===== src/rtl/debug_unit.sv =====
// UART-driven debug unit: loads instruction memory, runs or single-steps the pipeline,
// then dumps the register file (and data memory when DUNIT_MEM_DUMP_EN is defined) over tx.
module debug_unit #(
  parameter int NB_REG      = 32,
  parameter int N_REGS      = 32,
  parameter int N_MEM_WORDS = 32
) (
  input  logic              i_clk,
  input  logic              i_reset,
  input  logic [7:0]        i_rx_data,
  input  logic              i_rx_valid,
  output logic [7:0]        o_tx_data,
  output logic              o_tx_start,
  input  logic              i_tx_done,
  output logic              o_dunit_clk_en,
  output logic              o_dunit_reset_pc,
  output logic              o_dunit_w_mem,
  output logic [NB_REG-1:0] o_dunit_addr,
  output logic [NB_REG-1:0] o_dunit_data_if,
  input  logic [NB_REG-1:0] i_dunit_reg,
  input  logic [NB_REG-1:0] i_dunit_mem_data,
  input  logic              i_halt
);

  typedef enum logic [3:0] {
    IDLE, LD_CNT, LD_BYTE, LD_WRITE, RUN, STEP,
    DMP_ADDR, DMP_CAPT, DMP_SEND, DMP_WAIT
  } state_t;

`ifdef DUNIT_MEM_DUMP_EN
  localparam int N_WORDS = N_REGS + N_MEM_WORDS;
`else
  localparam int N_WORDS = N_REGS;
  logic unused_mem;
  assign unused_mem = ^i_dunit_mem_data;
`endif
  localparam int DCW = $clog2(N_WORDS + 1);

  state_t            state, state_n;
  logic              halted, halted_n;
  logic [7:0]        word_idx, word_idx_n;
  logic [7:0]        word_cnt, word_cnt_n;
  logic [7:0]        last_idx;
  logic [1:0]        byte_idx, byte_idx_n;
  logic [NB_REG-1:0] asm_word, asm_word_n;
  logic [DCW-1:0]    dcnt, dcnt_n;
  logic [1:0]        tx_idx, tx_idx_n;
  logic [NB_REG-1:0] lat_word, lat_word_n;
  logic              mem_phase;

  logic [7:0]        tx_data_n;
  logic              tx_start_n, clk_en_n, reset_pc_n, w_mem_n;
  logic [NB_REG-1:0] addr_n, data_if_n;

  // Word count 0 encodes 256, so the last index wraps naturally to 255.
  assign last_idx = word_cnt - 8'd1;

`ifdef DUNIT_MEM_DUMP_EN
  assign mem_phase = (dcnt >= DCW'(N_REGS));
`else
  assign mem_phase = 1'b0;
`endif

  always_comb begin
    state_n    = state;
    halted_n   = halted;
    word_idx_n = word_idx;
    word_cnt_n = word_cnt;
    byte_idx_n = byte_idx;
    asm_word_n = asm_word;
    dcnt_n     = dcnt;
    tx_idx_n   = tx_idx;
    lat_word_n = lat_word;
    tx_data_n  = o_tx_data;
    addr_n     = o_dunit_addr;
    data_if_n  = o_dunit_data_if;
    tx_start_n = 1'b0;
    clk_en_n   = 1'b0;
    reset_pc_n = 1'b0;
    w_mem_n    = 1'b0;

    case (state)
      IDLE: begin
        if (i_rx_valid) begin
          case (i_rx_data)
            8'h4C: state_n = LD_CNT;
            8'h43: if (!halted) begin
              state_n  = RUN;
              clk_en_n = 1'b1;
              dcnt_n   = '0;
            end
            8'h53: if (!halted) begin
              state_n  = STEP;
              clk_en_n = 1'b1;
              dcnt_n   = '0;
            end
            default: ;
          endcase
        end
      end
      LD_CNT: begin
        if (i_rx_valid) begin
          word_cnt_n = i_rx_data;
          word_idx_n = '0;
          byte_idx_n = '0;
          asm_word_n = '0;
          state_n    = LD_BYTE;
        end
      end
      LD_BYTE: begin
        if (i_rx_valid) begin
          asm_word_n[{byte_idx, 3'b000} +: 8] = i_rx_data;
          byte_idx_n = byte_idx + 2'd1;
          if (byte_idx == 2'd3) begin
            w_mem_n   = 1'b1;
            addr_n    = NB_REG'({word_idx, 2'b00});
            data_if_n = asm_word_n;
            state_n   = LD_WRITE;
          end
        end
      end
      LD_WRITE: begin
        word_idx_n = word_idx + 8'd1;
        if (word_idx == last_idx) begin
          reset_pc_n = 1'b1;
          halted_n   = 1'b0;
          state_n    = IDLE;
        end else begin
          state_n = LD_BYTE;
        end
      end
      RUN: begin
        if (i_halt) begin
          halted_n = 1'b1;
          state_n  = DMP_ADDR;
        end else begin
          clk_en_n = 1'b1;
        end
      end
      STEP: begin
        if (i_halt) halted_n = 1'b1;
        state_n = DMP_ADDR;
      end
      // Address is registered here; the read data is valid during DMP_CAPT.
      DMP_ADDR: begin
        if (mem_phase) addr_n = NB_REG'(dcnt - DCW'(N_REGS)) << 2;
        else           addr_n = NB_REG'(dcnt);
        state_n = DMP_CAPT;
      end
      DMP_CAPT: begin
        lat_word_n = mem_phase ? i_dunit_mem_data : i_dunit_reg;
        tx_idx_n   = '0;
        state_n    = DMP_SEND;
      end
      DMP_SEND: begin
        tx_start_n = 1'b1;
        tx_data_n  = lat_word[{tx_idx, 3'b000} +: 8];
        state_n    = DMP_WAIT;
      end
      DMP_WAIT: begin
        if (i_tx_done) begin
          if (tx_idx == 2'd3) begin
            tx_idx_n = '0;
            if (dcnt == DCW'(N_WORDS - 1)) begin
              dcnt_n  = '0;
              state_n = IDLE;
            end else begin
              dcnt_n  = dcnt + DCW'(1);
              state_n = DMP_ADDR;
            end
          end else begin
            tx_idx_n = tx_idx + 2'd1;
            state_n  = DMP_SEND;
          end
        end
      end
      default: state_n = IDLE;
    endcase
  end

  always_ff @(posedge i_clk) begin
    if (i_reset) begin
      state            <= IDLE;
      halted           <= 1'b0;
      word_idx         <= '0;
      word_cnt         <= '0;
      byte_idx         <= '0;
      asm_word         <= '0;
      dcnt             <= '0;
      tx_idx           <= '0;
      lat_word         <= '0;
      o_tx_data        <= '0;
      o_tx_start       <= 1'b0;
      o_dunit_clk_en   <= 1'b0;
      o_dunit_reset_pc <= 1'b0;
      o_dunit_w_mem    <= 1'b0;
      o_dunit_addr     <= '0;
      o_dunit_data_if  <= '0;
    end else begin
      state            <= state_n;
      halted           <= halted_n;
      word_idx         <= word_idx_n;
      word_cnt         <= word_cnt_n;
      byte_idx         <= byte_idx_n;
      asm_word         <= asm_word_n;
      dcnt             <= dcnt_n;
      tx_idx           <= tx_idx_n;
      lat_word         <= lat_word_n;
      o_tx_data        <= tx_data_n;
      o_tx_start       <= tx_start_n;
      o_dunit_clk_en   <= clk_en_n;
      o_dunit_reset_pc <= reset_pc_n;
      o_dunit_w_mem    <= w_mem_n;
      o_dunit_addr     <= addr_n;
      o_dunit_data_if  <= data_if_n;
    end
  end

endmodule


===== config.mk =====
export PLATFORM = asap7
export DESIGN_NAME = debug_unit
export DESIGN_NICKNAME = d
export VERILOG_FILES = /design/src/rtl/debug_unit.sv
export SDC_FILE = /design/constraint.sdc
export NUM_CORES = 1
export LEC_CHECK = 0
export BUFFER_PORTS_ARGS = -buffer_cell BUFx3_ASAP7_75t_R
export CORE_MARGIN = 1
export CORE_UTILIZATION = 45
export CORNER = WC
export DETAILED_ROUTE_END_ITERATION = 10
export PLACE_DENSITY = 0.76
export SETUP_SLACK_MARGIN = 20.0
export SLEW_MARGIN = 20
export SYNTH_ARGS = -nofsm -noshare
export SYNTH_HDL_FRONTEND = slang
export SYNTH_SLANG_ARGS = --single-unit

===== constraint.sdc =====
# times in ps, capacitances in fF
create_clock -name i_clk -period 650 [get_ports i_clk]
set_input_delay 65 -clock i_clk [delete_from_list [all_inputs] [get_ports i_clk]]
set_output_delay 65 -clock i_clk [all_outputs]
set_load 2 [all_outputs]

===== asap7_excerpts/config.mk =====
# From asap7/config.mk (excerpt)
# A value set with ?= is a default, which the design's own settings replace.
export DONT_USE_CELLS          = *x1p*_ASAP7* *xp*_ASAP7*
export DONT_USE_CELLS          += SDF* ICG*
export MIN_ROUTING_LAYER       ?= M2
export MIN_CLK_ROUTING_LAYER   ?= M4
export MAX_ROUTING_LAYER       ?= M7

===== asap7_excerpts/tech.lef =====
# From asap7/lef/asap7_tech_1x_201209.lef (excerpt)
LAYER M1
  TYPE ROUTING ;
  DIRECTION VERTICAL ;
  PITCH 0.036 ;
  WIDTH 0.018 ;
END M1
LAYER M2
  TYPE ROUTING ;
  DIRECTION HORIZONTAL ;
  WIDTH 0.018 ;
  PITCH 0.045 0.036 ;
END M2
LAYER M3
  TYPE ROUTING ;
  DIRECTION VERTICAL ;
  PITCH 0.036 ;
  WIDTH 0.018 ;
END M3
LAYER M4
  TYPE ROUTING ;
  DIRECTION HORIZONTAL ;
  PITCH 0.048 ;
  WIDTH 0.024 ;
END M4
LAYER M5
  TYPE ROUTING ;
  DIRECTION VERTICAL ;
  PITCH 0.048 ;
  WIDTH 0.024 ;
END M5
LAYER M6
  TYPE ROUTING ;
  DIRECTION HORIZONTAL ;
  PITCH 0.064 ;
  WIDTH 0.032 ;
END M6
LAYER M7
  TYPE ROUTING ;
  DIRECTION VERTICAL ;
  PITCH 0.064 ;
  WIDTH 0.032 ;
  TYPE ROUTING ;
  DIRECTION VERTICAL ;
END M7
# From asap7/lef/asap7sc7p5t_28_R_1x_220121a.lef (excerpt)
SITE asap7sc7p5t
  CLASS CORE ;
  SIZE 0.054 BY 0.270 ;
END asap7sc7p5t

===== asap7_excerpts/setRC.tcl =====
# From asap7/setRC.tcl (excerpt)
# kohm/um and fF/um, for estimates until the routed wires are extracted.
set_layer_rc -layer M2 -resistance 4.62311E-02 -capacitance 1.84542E-01
set_layer_rc -layer M3 -resistance 3.63251E-02 -capacitance 1.53955E-01
set_layer_rc -layer M4 -resistance 2.03083E-02 -capacitance 1.89434E-01
set_layer_rc -layer M5 -resistance 1.93005E-02 -capacitance 1.71593E-01
set_layer_rc -layer M6 -resistance 1.18619E-02 -capacitance 1.76146E-01
set_layer_rc -layer M7 -resistance 1.25311E-02 -capacitance 1.47030E-01
set_wire_rc -signal -resistance 3.23151E-02 -capacitance 1.73323E-01
set_wire_rc -clock -resistance 5.13971E-02 -capacitance 1.44549E-01

===== asap7_excerpts/cells.lib =====
/* An excerpt, not the whole library; the values are those that the flow read. Cells: for some kinds
   of gate, the type with the most total area after synthesis of run 1. It also covers part of the
   worst setup path after synthesis of run 1. Delay tables are given for some arcs of that path, cut
   to the rows and columns near its slews and loads. Of an arc's conditions, only those that set its
   delay on the path are kept. Units and nominal conditions, the same in each file, are given once.
   Other cells, attributes and tables are omitted. */
/* asap7/lib/NLDM/asap7sc7p5t_AO_RVT_SS_nldm_211120.lib.gz */
library (asap7sc7p5t_AO_RVT_SS_nldm_211120) {
  delay_model : table_lookup;
  capacitive_load_unit (1,ff);
  leakage_power_unit : "1pW";
  time_unit : "1ps";
  voltage_unit : "1V";
  nom_temperature : 100;
  nom_voltage : 0.63;
  operating_conditions (PVT_0P63V_100C) {
    process : 1;
    temperature : 100;
    voltage : 0.63;
  }
  lu_table_template (delay_template_7x7_x1) {
    variable_1 : input_net_transition;
    variable_2 : total_output_net_capacitance;
  }
  cell (AO21x1_ASAP7_75t_R) {
    area : 0.08748;
    pin (Y) {
      direction : output;
      function : "(A1 * A2) + (B)";
      timing () {
        related_pin : "A2";
        timing_sense : positive_unate;
        timing_type : combinational;
        cell_fall (delay_template_7x7_x1) {
          index_1 ("10, 20, 40");
          index_2 ("0.72, 1.44");
          values ( \
            "29.8134, 34.3991", \
            "32.7014, 37.2763", \
            "38.4522, 42.9665" \
          );
        }
      }
    }
    pin (A1) {
      direction : input;
      capacitance : 0.514506;
    }
    pin (A2) {
      direction : input;
      capacitance : 0.528252;
    }
    pin (B) {
      direction : input;
      capacitance : 0.529141;
    }
  }
}
/* asap7/lib/NLDM/asap7sc7p5t_INVBUF_RVT_SS_nldm_220122.lib.gz */
library (asap7sc7p5t_INVBUF_RVT_SS_nldm_211120) {
  lu_table_template (delay_template_7x7_x1) {
    variable_1 : input_net_transition;
    variable_2 : total_output_net_capacitance;
  }
  cell (BUFx2_ASAP7_75t_R) {
    area : 0.0729;
    leakage_power () {
      value : 1885.9;
    }
    pin (Y) {
      direction : output;
      function : "A";
    }
    pin (A) {
      direction : input;
      capacitance : 0.5065;
    }
  }
  cell (BUFx6f_ASAP7_75t_R) {
    area : 0.1458;
    pin (Y) {
      direction : output;
      function : "A";
      timing () {
        related_pin : "A";
        timing_sense : positive_unate;
        timing_type : combinational;
        cell_fall (delay_template_7x7_x1) {
          index_1 ("10, 20, 40");
          index_2 ("2.88, 5.76");
          values ( \
            "25.3251, 28.6431", \
            "28.8082, 32.1925", \
            "35.6888, 39.0962" \
          );
        }
      }
    }
    pin (A) {
      direction : input;
      capacitance : 1.11924;
    }
  }
}
/* asap7/lib/NLDM/asap7sc7p5t_OA_RVT_SS_nldm_211120.lib.gz */
library (asap7sc7p5t_OA_RVT_SS_nldm_211120) {
  lu_table_template (delay_template_7x7_x1) {
    variable_1 : input_net_transition;
    variable_2 : total_output_net_capacitance;
  }
  cell (OA211x2_ASAP7_75t_R) {
    area : 0.11664;
    leakage_power () {
      value : 2244.72;
    }
    pin (Y) {
      direction : output;
      function : "(A1 * B * C) + (A2 * B * C)";
      timing () {
        related_pin : "B";
        timing_sense : positive_unate;
        timing_type : combinational;
        when : "(A1 * A2 * C)";
        cell_fall (delay_template_7x7_x1) {
          index_1 ("20, 40");
          index_2 ("1.44, 2.88, 5.76");
          values ( \
            "57.5715, 63.7942, 73.5612", \
            "64.5959, 70.8144, 80.6286" \
          );
        }
      }
    }
    pin (A1) {
      direction : input;
      capacitance : 0.452518;
    }
    pin (A2) {
      direction : input;
      capacitance : 0.481403;
    }
    pin (B) {
      direction : input;
      capacitance : 0.364942;
    }
    pin (C) {
      direction : input;
      capacitance : 0.375156;
    }
  }
}
/* asap7/lib/NLDM/asap7sc7p5t_SEQ_RVT_SS_nldm_220123.lib */
library (asap7sc7p5t_SEQ_RVT_SS_nldm_220123) {
  lu_table_template (delay_template_7x7) {
    variable_1 : input_net_transition;
    variable_2 : total_output_net_capacitance;
  }
  cell (DFFHQNx1_ASAP7_75t_R) {
    area : 0.2916;
    leakage_power () {
      value : 3148.24;
    }
    pin (QN) {
      direction : output;
      function : "IQN";
      timing () {
        related_pin : "CLK";
        timing_sense : non_unate;
        timing_type : rising_edge;
        cell_fall (delay_template_7x7) {
          index_1 ("5, 10");
          index_2 ("2.88, 5.76");
          values ( \
            "90.3294, 109.369", \
            "92.1511, 111.196" \
          );
        }
      }
    }
    pin (CLK) {
      direction : input;
      capacitance : 0.446638;
    }
    pin (D) {
      direction : input;
      capacitance : 0.524726;
    }
    ff (IQN,IQNN) {
      clocked_on : "CLK";
      next_state : "!D";
    }
  }
}
/* asap7/lib/NLDM/asap7sc7p5t_SIMPLE_RVT_SS_nldm_211120.lib.gz */
library (asap7sc7p5t_SIMPLE_RVT_SS_nldm_211120) {
  lu_table_template (delay_template_7x7_x1) {
    variable_1 : input_net_transition;
    variable_2 : total_output_net_capacitance;
  }
  cell (NAND2x1_ASAP7_75t_R) {
    area : 0.08748;
    leakage_power () {
      value : 1019.9;
    }
    pin (Y) {
      direction : output;
      function : "(!A) + (!B)";
    }
    pin (A) {
      direction : input;
      capacitance : 0.924899;
    }
    pin (B) {
      direction : input;
      capacitance : 0.924444;
    }
  }
  cell (OR3x1_ASAP7_75t_R) {
    area : 0.08748;
    pin (Y) {
      direction : output;
      function : "(A) + (B) + (C)";
      timing () {
        related_pin : "C";
        timing_sense : positive_unate;
        timing_type : combinational;
        cell_fall (delay_template_7x7_x1) {
          index_1 ("10, 20, 40");
          index_2 ("0.72, 1.44");
          values ( \
            "44.2832, 49.8127", \
            "46.2898, 51.8108", \
            "49.9615, 55.4759" \
          );
        }
      }
    }
    pin (A) {
      direction : input;
      capacitance : 0.549179;
    }
    pin (B) {
      direction : input;
      capacitance : 0.510903;
    }
    pin (C) {
      direction : input;
      capacitance : 0.511424;
    }
  }
  cell (XOR2x2_ASAP7_75t_R) {
    area : 0.16038;
    pin (Y) {
      direction : output;
      function : "(A * !B) + (!A * B)";
      timing () {
        related_pin : "B";
        timing_sense : positive_unate;
        timing_type : combinational;
        when : "!A";
        cell_fall (delay_template_7x7_x1) {
          index_1 ("40, 80");
          index_2 ("1.44, 2.88");
          values ( \
            "48.8182, 54.4002", \
            "57.4808, 63.1645" \
          );
        }
      }
    }
    pin (A) {
      direction : input;
      capacitance : 0.847255;
    }
    pin (B) {
      direction : input;
      capacitance : 0.901156;
    }
  }
}

# Use of the excerpt's cells after synthesis of run 1
# synth_cell_usage
cell_type	n	total_area_um2
DFFHQNx1	141	41.116
OA211x2	82	9.564
BUFx2	124	9.040
NAND2x1	81	7.086
AO21x1	42	3.674
OR3x1	33	2.887
BUFx6f	8	1.166
XOR2x2	3	0.481
other types (31)	344	29.029
all cells	858	104.043

# Cell delays on the worst setup path before layout of run 1
# Ideal clock, no wire load.
# synth_path_start
kind	flip-flop to flip-flop
launch_clock_arrival_ps	0.0
# synth_arcs
cell_type	pins	edges	input_transition_ps	load_cap_fF	cell_delay_ps	out_arrival_ps
DFFHQNx1	CLK -> QN	rise -> fall	0.0	4.38	98.4	98.4
XOR2x2	B -> Y	fall -> fall	68.8	2.08	57.6	156.0
OR3x1	C -> Y	fall -> fall	23.0	0.53	45.4	201.4
AO21x1	A2 -> Y	fall -> fall	17.5	0.48	30.4	231.8
AO222x2	A2 -> Y	fall -> fall	13.0	1.05	66.2	298.0
OR3x1	C -> Y	fall -> fall	23.3	1.31	51.4	349.5
OA211x2	B -> Y	fall -> fall	24.9	1.12	57.9	407.3
BUFx6f	A -> Y	fall -> fall	22.9	0.52	27.0	434.4
# synth_path_end
arrival_ps	434.4
required_ps	642.1
slack_ps	207.7

==> run metrics, run 1 <==
initial DRC count 186; NetSw 168 uW; share of post-route cells with drive strength above 1 37.9%; Die Footprint 296 sq um; Startpoint Class flop; placed cell area 107 sq um; Max Cap Viol 0; FMAX 1870 MHz; Clk pin slew, worst setup/hold paths 25 ps; Synth top area share 39.5%; ANT nets after route 0; status complete, no violations; I/O Pins 153; post-synthesis simple-gate area fraction 20.4%; Comb pwr share 21.9%; clk root buf BUFx4; synthesized area per cell 0.121 sq um; Tmin final 536 ps; Clk pwr share 36.0%; crit path buf inv count 2; largest family of logic cells by synthesized area compound AO/OA/AOI/OAI gates; Die Y-Extent 17.2 um; Compound-Gate Fraction of Synth Area 23.1%; # DRC 0; post-CTS setup buffers 0; Setup TNS 0 ps; FF+latch count, synth 141; Site Rows 56; Slew HR 29.2%; critical path arrival 631 ps; vias 6828; vias per cell 6.73; First-pass DRT Iterations 4; Synth cell types 39; critical path fanouts, max 26; delay of the slowest critical-path stage 132 ps; hold buffer count at CTS 19; largest net degree at the start of global routing 50; register share of total power 42.1%; post-CTS resize count 0; synthesized area 104 sq um; routed wire length 1890 um; Mapped Cells 858; H-tree depth 4; WL/cell 1.86 um; Pins Over Slew Limit 0; cell family contributing the most delay on the critical path simple AND/OR/NAND/NOR gates; Antenna Cells 0; final setup vio count 0; first-pass GRT wire length 3000 um; sequential fraction of the synthesis area 39.5%; gr ovfl total 0; yosys warns 1; Leak 1.61 uW; Net Sw Frac 29.3%; Synth area leaders DFFHQNx1, OA211x2, BUFx2, NAND2x1, INVx1; CP max stage cell DFFHQNx1; Clock Path Buffers 2; clock tree from TritonCTS done; GRT Total Usage 7.71%; I/O Buffers 98; XOR/XNOR Fraction of Synth Area 1.23%; Clk Latency, worst-skew pair 125 ps; CP Class flop to flop; Fin. Hold Viols 0; Yosys top cell by area DFFHQNx1; actual slew at the worst max-slew pin 227 ps; critical path, cell by cell INVx1, AND4x2, AND3x1, BUFx3, NAND2x1, OA21x2, NOR2x1; Worst Clk Skew 9.55 ps; nets@finish 967; TritonCTS Sinks 141; worst ir drop on vdd 0.00195 V; RSZ-0062 raised after global routing no; vias in the first global route 6277; fin crit share 82.4%; Worst Hold Class primary input to flop; Internal 404 uW; DIE WIDTH 17.2 um; GP Congestion 0.554; CP endpoint kind flop; fin area 115 sq um; PD cells 5010 mW/mm^2; total CTS buffers 17; area delta synth->final 10.1%; Starting Density 45.3%; Worst Path Required 746 ps; Core ar. 229 sq um; Adder-Cell Fraction of Synth Area 0%; Final HPWL DP 1320 um
-- synth_stat cells, drive strengths merged --
master  count
XOR2        3
BUF       140
OR4         3
NAND2      81
AOI21      28
OR3        33
TIELO       1
INV       121
AO33        2
OR5         2
NOR2       32
OA211      82
OA21       24
OR2        22
AOI22       2
AND5        2
AND2       31
AO222       1
AO32        3
OAI21       3
AO21       42
AOI211      6
AND3       16
AND4       10
AO22       16
XNOR2       5
OAI22       1
AO221       2
DFFHQN    141
NAND3       3
-- per-layer routing --
metal | vias to the layer above | wire (um) | GRT usage (%)
M5 | 0 | 51 | 2.32
M7 | - | 0 | 0
M4 | 65 | 162 | 2.57
M6 | 0 | 0 | 0
M1 | 2793 | - | -
M2 | 3614 | 767 | 18.2
M3 | 356 | 905 | 14.7
-- kinds of logic after synthesis --
family	after synthesis
buffers and inverters	261
AND/OR/NAND/NOR	235
AO/OA/AOI/OAI	212
flip-flops	141
XOR/XNOR	8
other	1
-- layout make-up --
cell class                 instances  area (sq um)
fill                            1125           115
multi-input combinational        455          46.5
sequential                       141          41.1
timing repair buffer             132          11.2
inverter                         121          5.32
clock buffer                      19          4.01
tap                              112          3.27
clock inverter                    13          2.22
tie                               22         0.962
-- sequential cells by signal, indices dropped and copies added, names as in the netlist --
signal and flops:
halted 1, o_dunit_w_mem 1, byte_idx 2, o_dunit_clk_en 1
lat_word 32, state 4, o_tx_data 8, o_dunit_data_if 32
o_dunit_addr 10, word_cnt 8, o_tx_start 1, dcnt 6
asm_word 24, o_dunit_reset_pc 1, tx_idx 2, word_idx 8
-- cells in the final DEF, fill, tap and decap left out, drive strengths merged, types with 24 or more instances in the layout --
master | netlist | routed
BUF | 140 | 151
DFFHQN | 141 | 141
INV | 121 | 130
OA211 | 82 | 82
NAND2 | 81 | 81
AO21 | 42 | 42
OR3 | 33 | 33
NOR2 | 32 | 32
AND2 | 31 | 31
AOI21 | 28 | 28
OA21 | 24 | 24
-- final timing paths --
kind                                            to  cells past startpoint  slack (ps)                             start
setup / recovery  o_dunit_data_if[26]$_SDFFE_PP0P_                      7         114             state[1]$_SDFFE_PP0P_
hold / removal            word_cnt[4]$_SDFFE_PP0P_                      2           7                      i_rx_data[4]
setup reg to reg  o_dunit_data_if[26]$_SDFFE_PP0P_                      7         114             state[1]$_SDFFE_PP0P_
hold reg to reg   o_dunit_data_if[18]$_SDFFE_PP0P_                      1          77  o_dunit_data_if[18]$_SDFFE_PP0P_
-- through the flow --
step           total power, uW  cells  setup slack, ps  hold slack, ps  util, %
2_1_floorplan              369    879              208            75.3        -
5_1_grt                    589   1015             99.8           0.803     49.9
4_1_cts                    575   1010              123           0.113     49.8
3_3_place_gp               370    959              131            78.1     46.5
3_5_place_dp               371    959              125            78.5     46.5
6_report                   574   1015              114            7.22     49.9
-- power by group through the flow --
| stage | clock network (uW) | registers (uW) | logic, uW |
|---|---|---|---|
| floorplan | 0 | 242 | 127 |
| CTS | 208 | 241 | 125 |
| finish | 207 | 241 | 126 |
| detailed placement | 0 | 248 | 123 |
| global route | 215 | 242 | 132 |
| global placement | 0 | 248 | 122 |
No activity file was read; power rests on OpenSTA's default activity.
==> inputs of run 2 (changes only) <==
--- a/config.mk
+++ b/config.mk
@@ -10,7 +10,7 @@
 export CORE_UTILIZATION = 45
 export CORNER = WC
 export DETAILED_ROUTE_END_ITERATION = 10
-export PLACE_DENSITY = 0.76
+export PLACE_DENSITY = 0.79
 export SETUP_SLACK_MARGIN = 20.0
 export SLEW_MARGIN = 20
 export SYNTH_ARGS = -nofsm -noshare
==> constraint.sdc (replaced) <==
# times in ps, capacitances in fF
create_clock -name i_clk -period 430 [get_ports i_clk]
set_input_delay 43 -clock i_clk [delete_from_list [all_inputs] [get_ports i_clk]]
set_output_delay 43 -clock i_clk [all_outputs]
set_load 2 [all_outputs]
==> run 2 against run 1 <==
  * Critical path depth unchanged
  * Largest cell class unchanged
  * Clock skew decreased by 1.4 ps
  * Critical path type unchanged
  * Final cell count increased by 10%
==> run metrics, run 2 (synthesis gave the netlist of run 1 again) <==
Clk Latency, worst-skew pair 123 ps (-2 ps); fin area 126 sq um (+10%); Worst R2R Start word_idx[4]$_SDFFE_PP0P_; crit path buf inv count 1 (-1); Die Footprint 296 sq um (unchanged); critical path arrival 527 ps (-104 ps); Worst R2R End o_dunit_reset_pc$_SDFF_PP0_; critical path fanouts, max 3 (-88%); actual slew at the worst max-slew pin 169 ps (-57.5 ps); delay of the slowest critical-path stage 91 ps (-41 ps); Die Y-Extent 17.2 um (unchanged); vias 7413 (+8.6%); Worst Setup EP o_dunit_reset_pc$_SDFF_PP0_; nets@finish 1072 (+11%); Worst Clk Skew 8.14 ps (-1.41 ps); initial DRC count 136 (-27%); # DRC 0 (unchanged); FMAX 2330 MHz (+25%); ANT nets after route 0 (unchanged); Startpoint Class flop; critical path, cell by cell XNOR2x2, OR3x1, AND2x2, AO222x2, OR3x1, BUFx3, NOR2x1; I/O Pins 153 (unchanged); Place WS 1.77 ps (-124 ps); final setup vio count 0 (unchanged); CP Class flop to flop; Stages on worst setup path 7 (unchanged); worst ir drop on vdd 0.00376 V (+93%); clk root buf BUFx4; GRT Total Usage 8.26% (+0.56 points); Clk pin slew, worst setup/hold paths 24 ps (-2 ps); Top Registers lat_word (32), o_dunit_data_if (32), asm_word (24); Antenna Cells 0 (unchanged); largest net degree at the start of global routing 51 (+2.0%); GP Congestion 0.558 (+0.74%); gr ovfl total 0 (unchanged); Site Rows 56 (unchanged); Pins Over Slew Limit 0 (unchanged); vias in the first global route 6787 (+8.1%); RSZ-0062 raised after global routing yes; Leak 1.88 uW (+17%); I/O Buffers 98 (unchanged); worst r2r path cells 7 (unchanged); first-pass GRT wire length 3230 um (+7.7%); most common cell after layout, fill and taps aside DFFHQNx1; clock tree from TritonCTS done; vias per cell 6.62 (-1.6%); fill count 1069 (-5.0%); Slew HR 47.1% (+18 points); Fin. Hold Viols 0 (unchanged); Worst Hold Class primary input to flop; worst reg2reg setup slack 0.1 ps (-114 ps); PD cells 7460 mW/mm^2 (+49%); H-tree depth 4 (unchanged); placed cell area 110 sq um (+3.1%); CP max stage cell DFFHQNx1; critical path launch point word_idx[4]$_SDFFE_PP0P_; total CTS buffers 17 (unchanged); WL/cell 1.85 um (-0.39%); final worst setup slack 0.0970 ps (-114 ps); Tmin final 430 ps (-106 ps); Max Cap Viol 0 (unchanged); most frequent cells in the layout DFFHQNx1, INVx1, BUFx3; Clock Path Buffers 2 (unchanged); Crit path top cell by count OR3x1; Worst Path Required 527 ps (-218 ps); CP endpoint kind flop; area delta synth->final 21.1%; DIE WIDTH 17.2 um (unchanged); Final HPWL DP 1350 um (+2.5%); fin crit share 100% (+18 points); status complete, no violations; TritonCTS Sinks 141 (unchanged); Starting Density 45.3% (unchanged); Core ar. 229 sq um (unchanged); cell family contributing the most delay on the critical path simple AND/OR/NAND/NOR gates; routed wire length 2070 um (+9.9%); First-pass DRT Iterations 4 (unchanged); share of post-route cells with drive strength above 1 46.7% (+8.9 points)
-- run 2: cell types whose count changed in the layout (fill, tap and decap cells not counted), moves of 4 or more --
cell,previous run,this run
AO21x1,42,38
AO21x2,0,4
BUFx12f,0,5
BUFx2,30,99
BUFx3,101,117
BUFx4f,0,4
BUFx6f,1,15
INVx6,5,1
NAND2x1,81,75
NAND2x2,0,6
-- run 2: worst min path at each step --
stage | startpoint | to | slack, ps | depth (start not counted)
2_1_floorplan | o_dunit_addr[9]$_SDFFE_PP0P_ | o_dunit_addr[9]$_SDFFE_PP0P_ | 75 | 1
3_3_place_gp | o_dunit_data_if[3]$_SDFFE_PP0P_ | o_dunit_data_if[3]$_SDFFE_PP0P_ | 78 | 1
3_5_place_dp | o_dunit_data_if[13]$_SDFFE_PP0P_ | o_dunit_data_if[13]$_SDFFE_PP0P_ | 78 | 1
4_1_cts | i_rx_valid | byte_idx[0]$_SDFFE_PP0P_ | 2 | 3
5_1_grt | i_rx_data[7] | word_cnt[7]$_SDFFE_PP0P_ | 3 | 3
6_report | i_rx_data[7] | o_dunit_data_if[31]$_SDFFE_PP0P_ | 9 | 3
-- run 2: what timing repair did --
action                                  4_1_cts  5_1_grt
endpoints found under the setup margin       72       91
gates resized for setup                      19       39
hold endpoints to repair                     74        3
setup buffers                                13       15
hold buffers                                 58        1
pin swaps                                     9       32
cloned                                        2        2
-- run 2: metrics by stage --
stage          setup TNS (ps)  cells  hold slack [ps]  util [%]  total power (uW)
2_1_floorplan           -13.9    879             75.3         -               559
3_3_place_gp          -0.0132    996             77.7      47.9               573
3_5_place_dp                0    996             78.3      47.9               576
4_1_cts                     0   1101             2.00      53.4               923
5_1_grt                 -17.6   1120             2.67      54.9               964
6_report                    0   1120             8.75      54.9               940
-- run 2: routing by layer --
metal  vias up  GRT usage (%)  wire [um]  part of all wire (%)
M3         402           17.1       1070                    51
M5           0           1.89         48                   2.3
M7           -              0          0                     0
M4          72           2.53        170                   8.2
M6           0              0          0                     0
M1        3003              -          -                     -
M2        3936           18.6        788                    38
-- run 2: power by group --
part / leakage (uW) / total, uW / switching (uW) / internal [uW]
clock: 0.121 / 335 / 126 / 209
sequential: 0.357 / 360 / 15.2 / 344
combinational: 1.40 / 245 / 113 / 131
-- run 2: tightest hold or removal path: stages --
cell     delay [ps]
BUFx2            23
BUFx3            34
OA211x2          50
-- run 2: cell type report --
cell class	count	area, sq um	area share [%]
clock buffers	26	5.32	4.22
tie cells	22	0.962	0.763
well taps	112	3.27	2.59
clock inverters	6	1.25	0.995
flip-flops and latches	141	41.1	32.6
inverters	121	5.38	4.27
repair buffers	237	21.2	16.8
multi-input cells	455	47.6	37.7
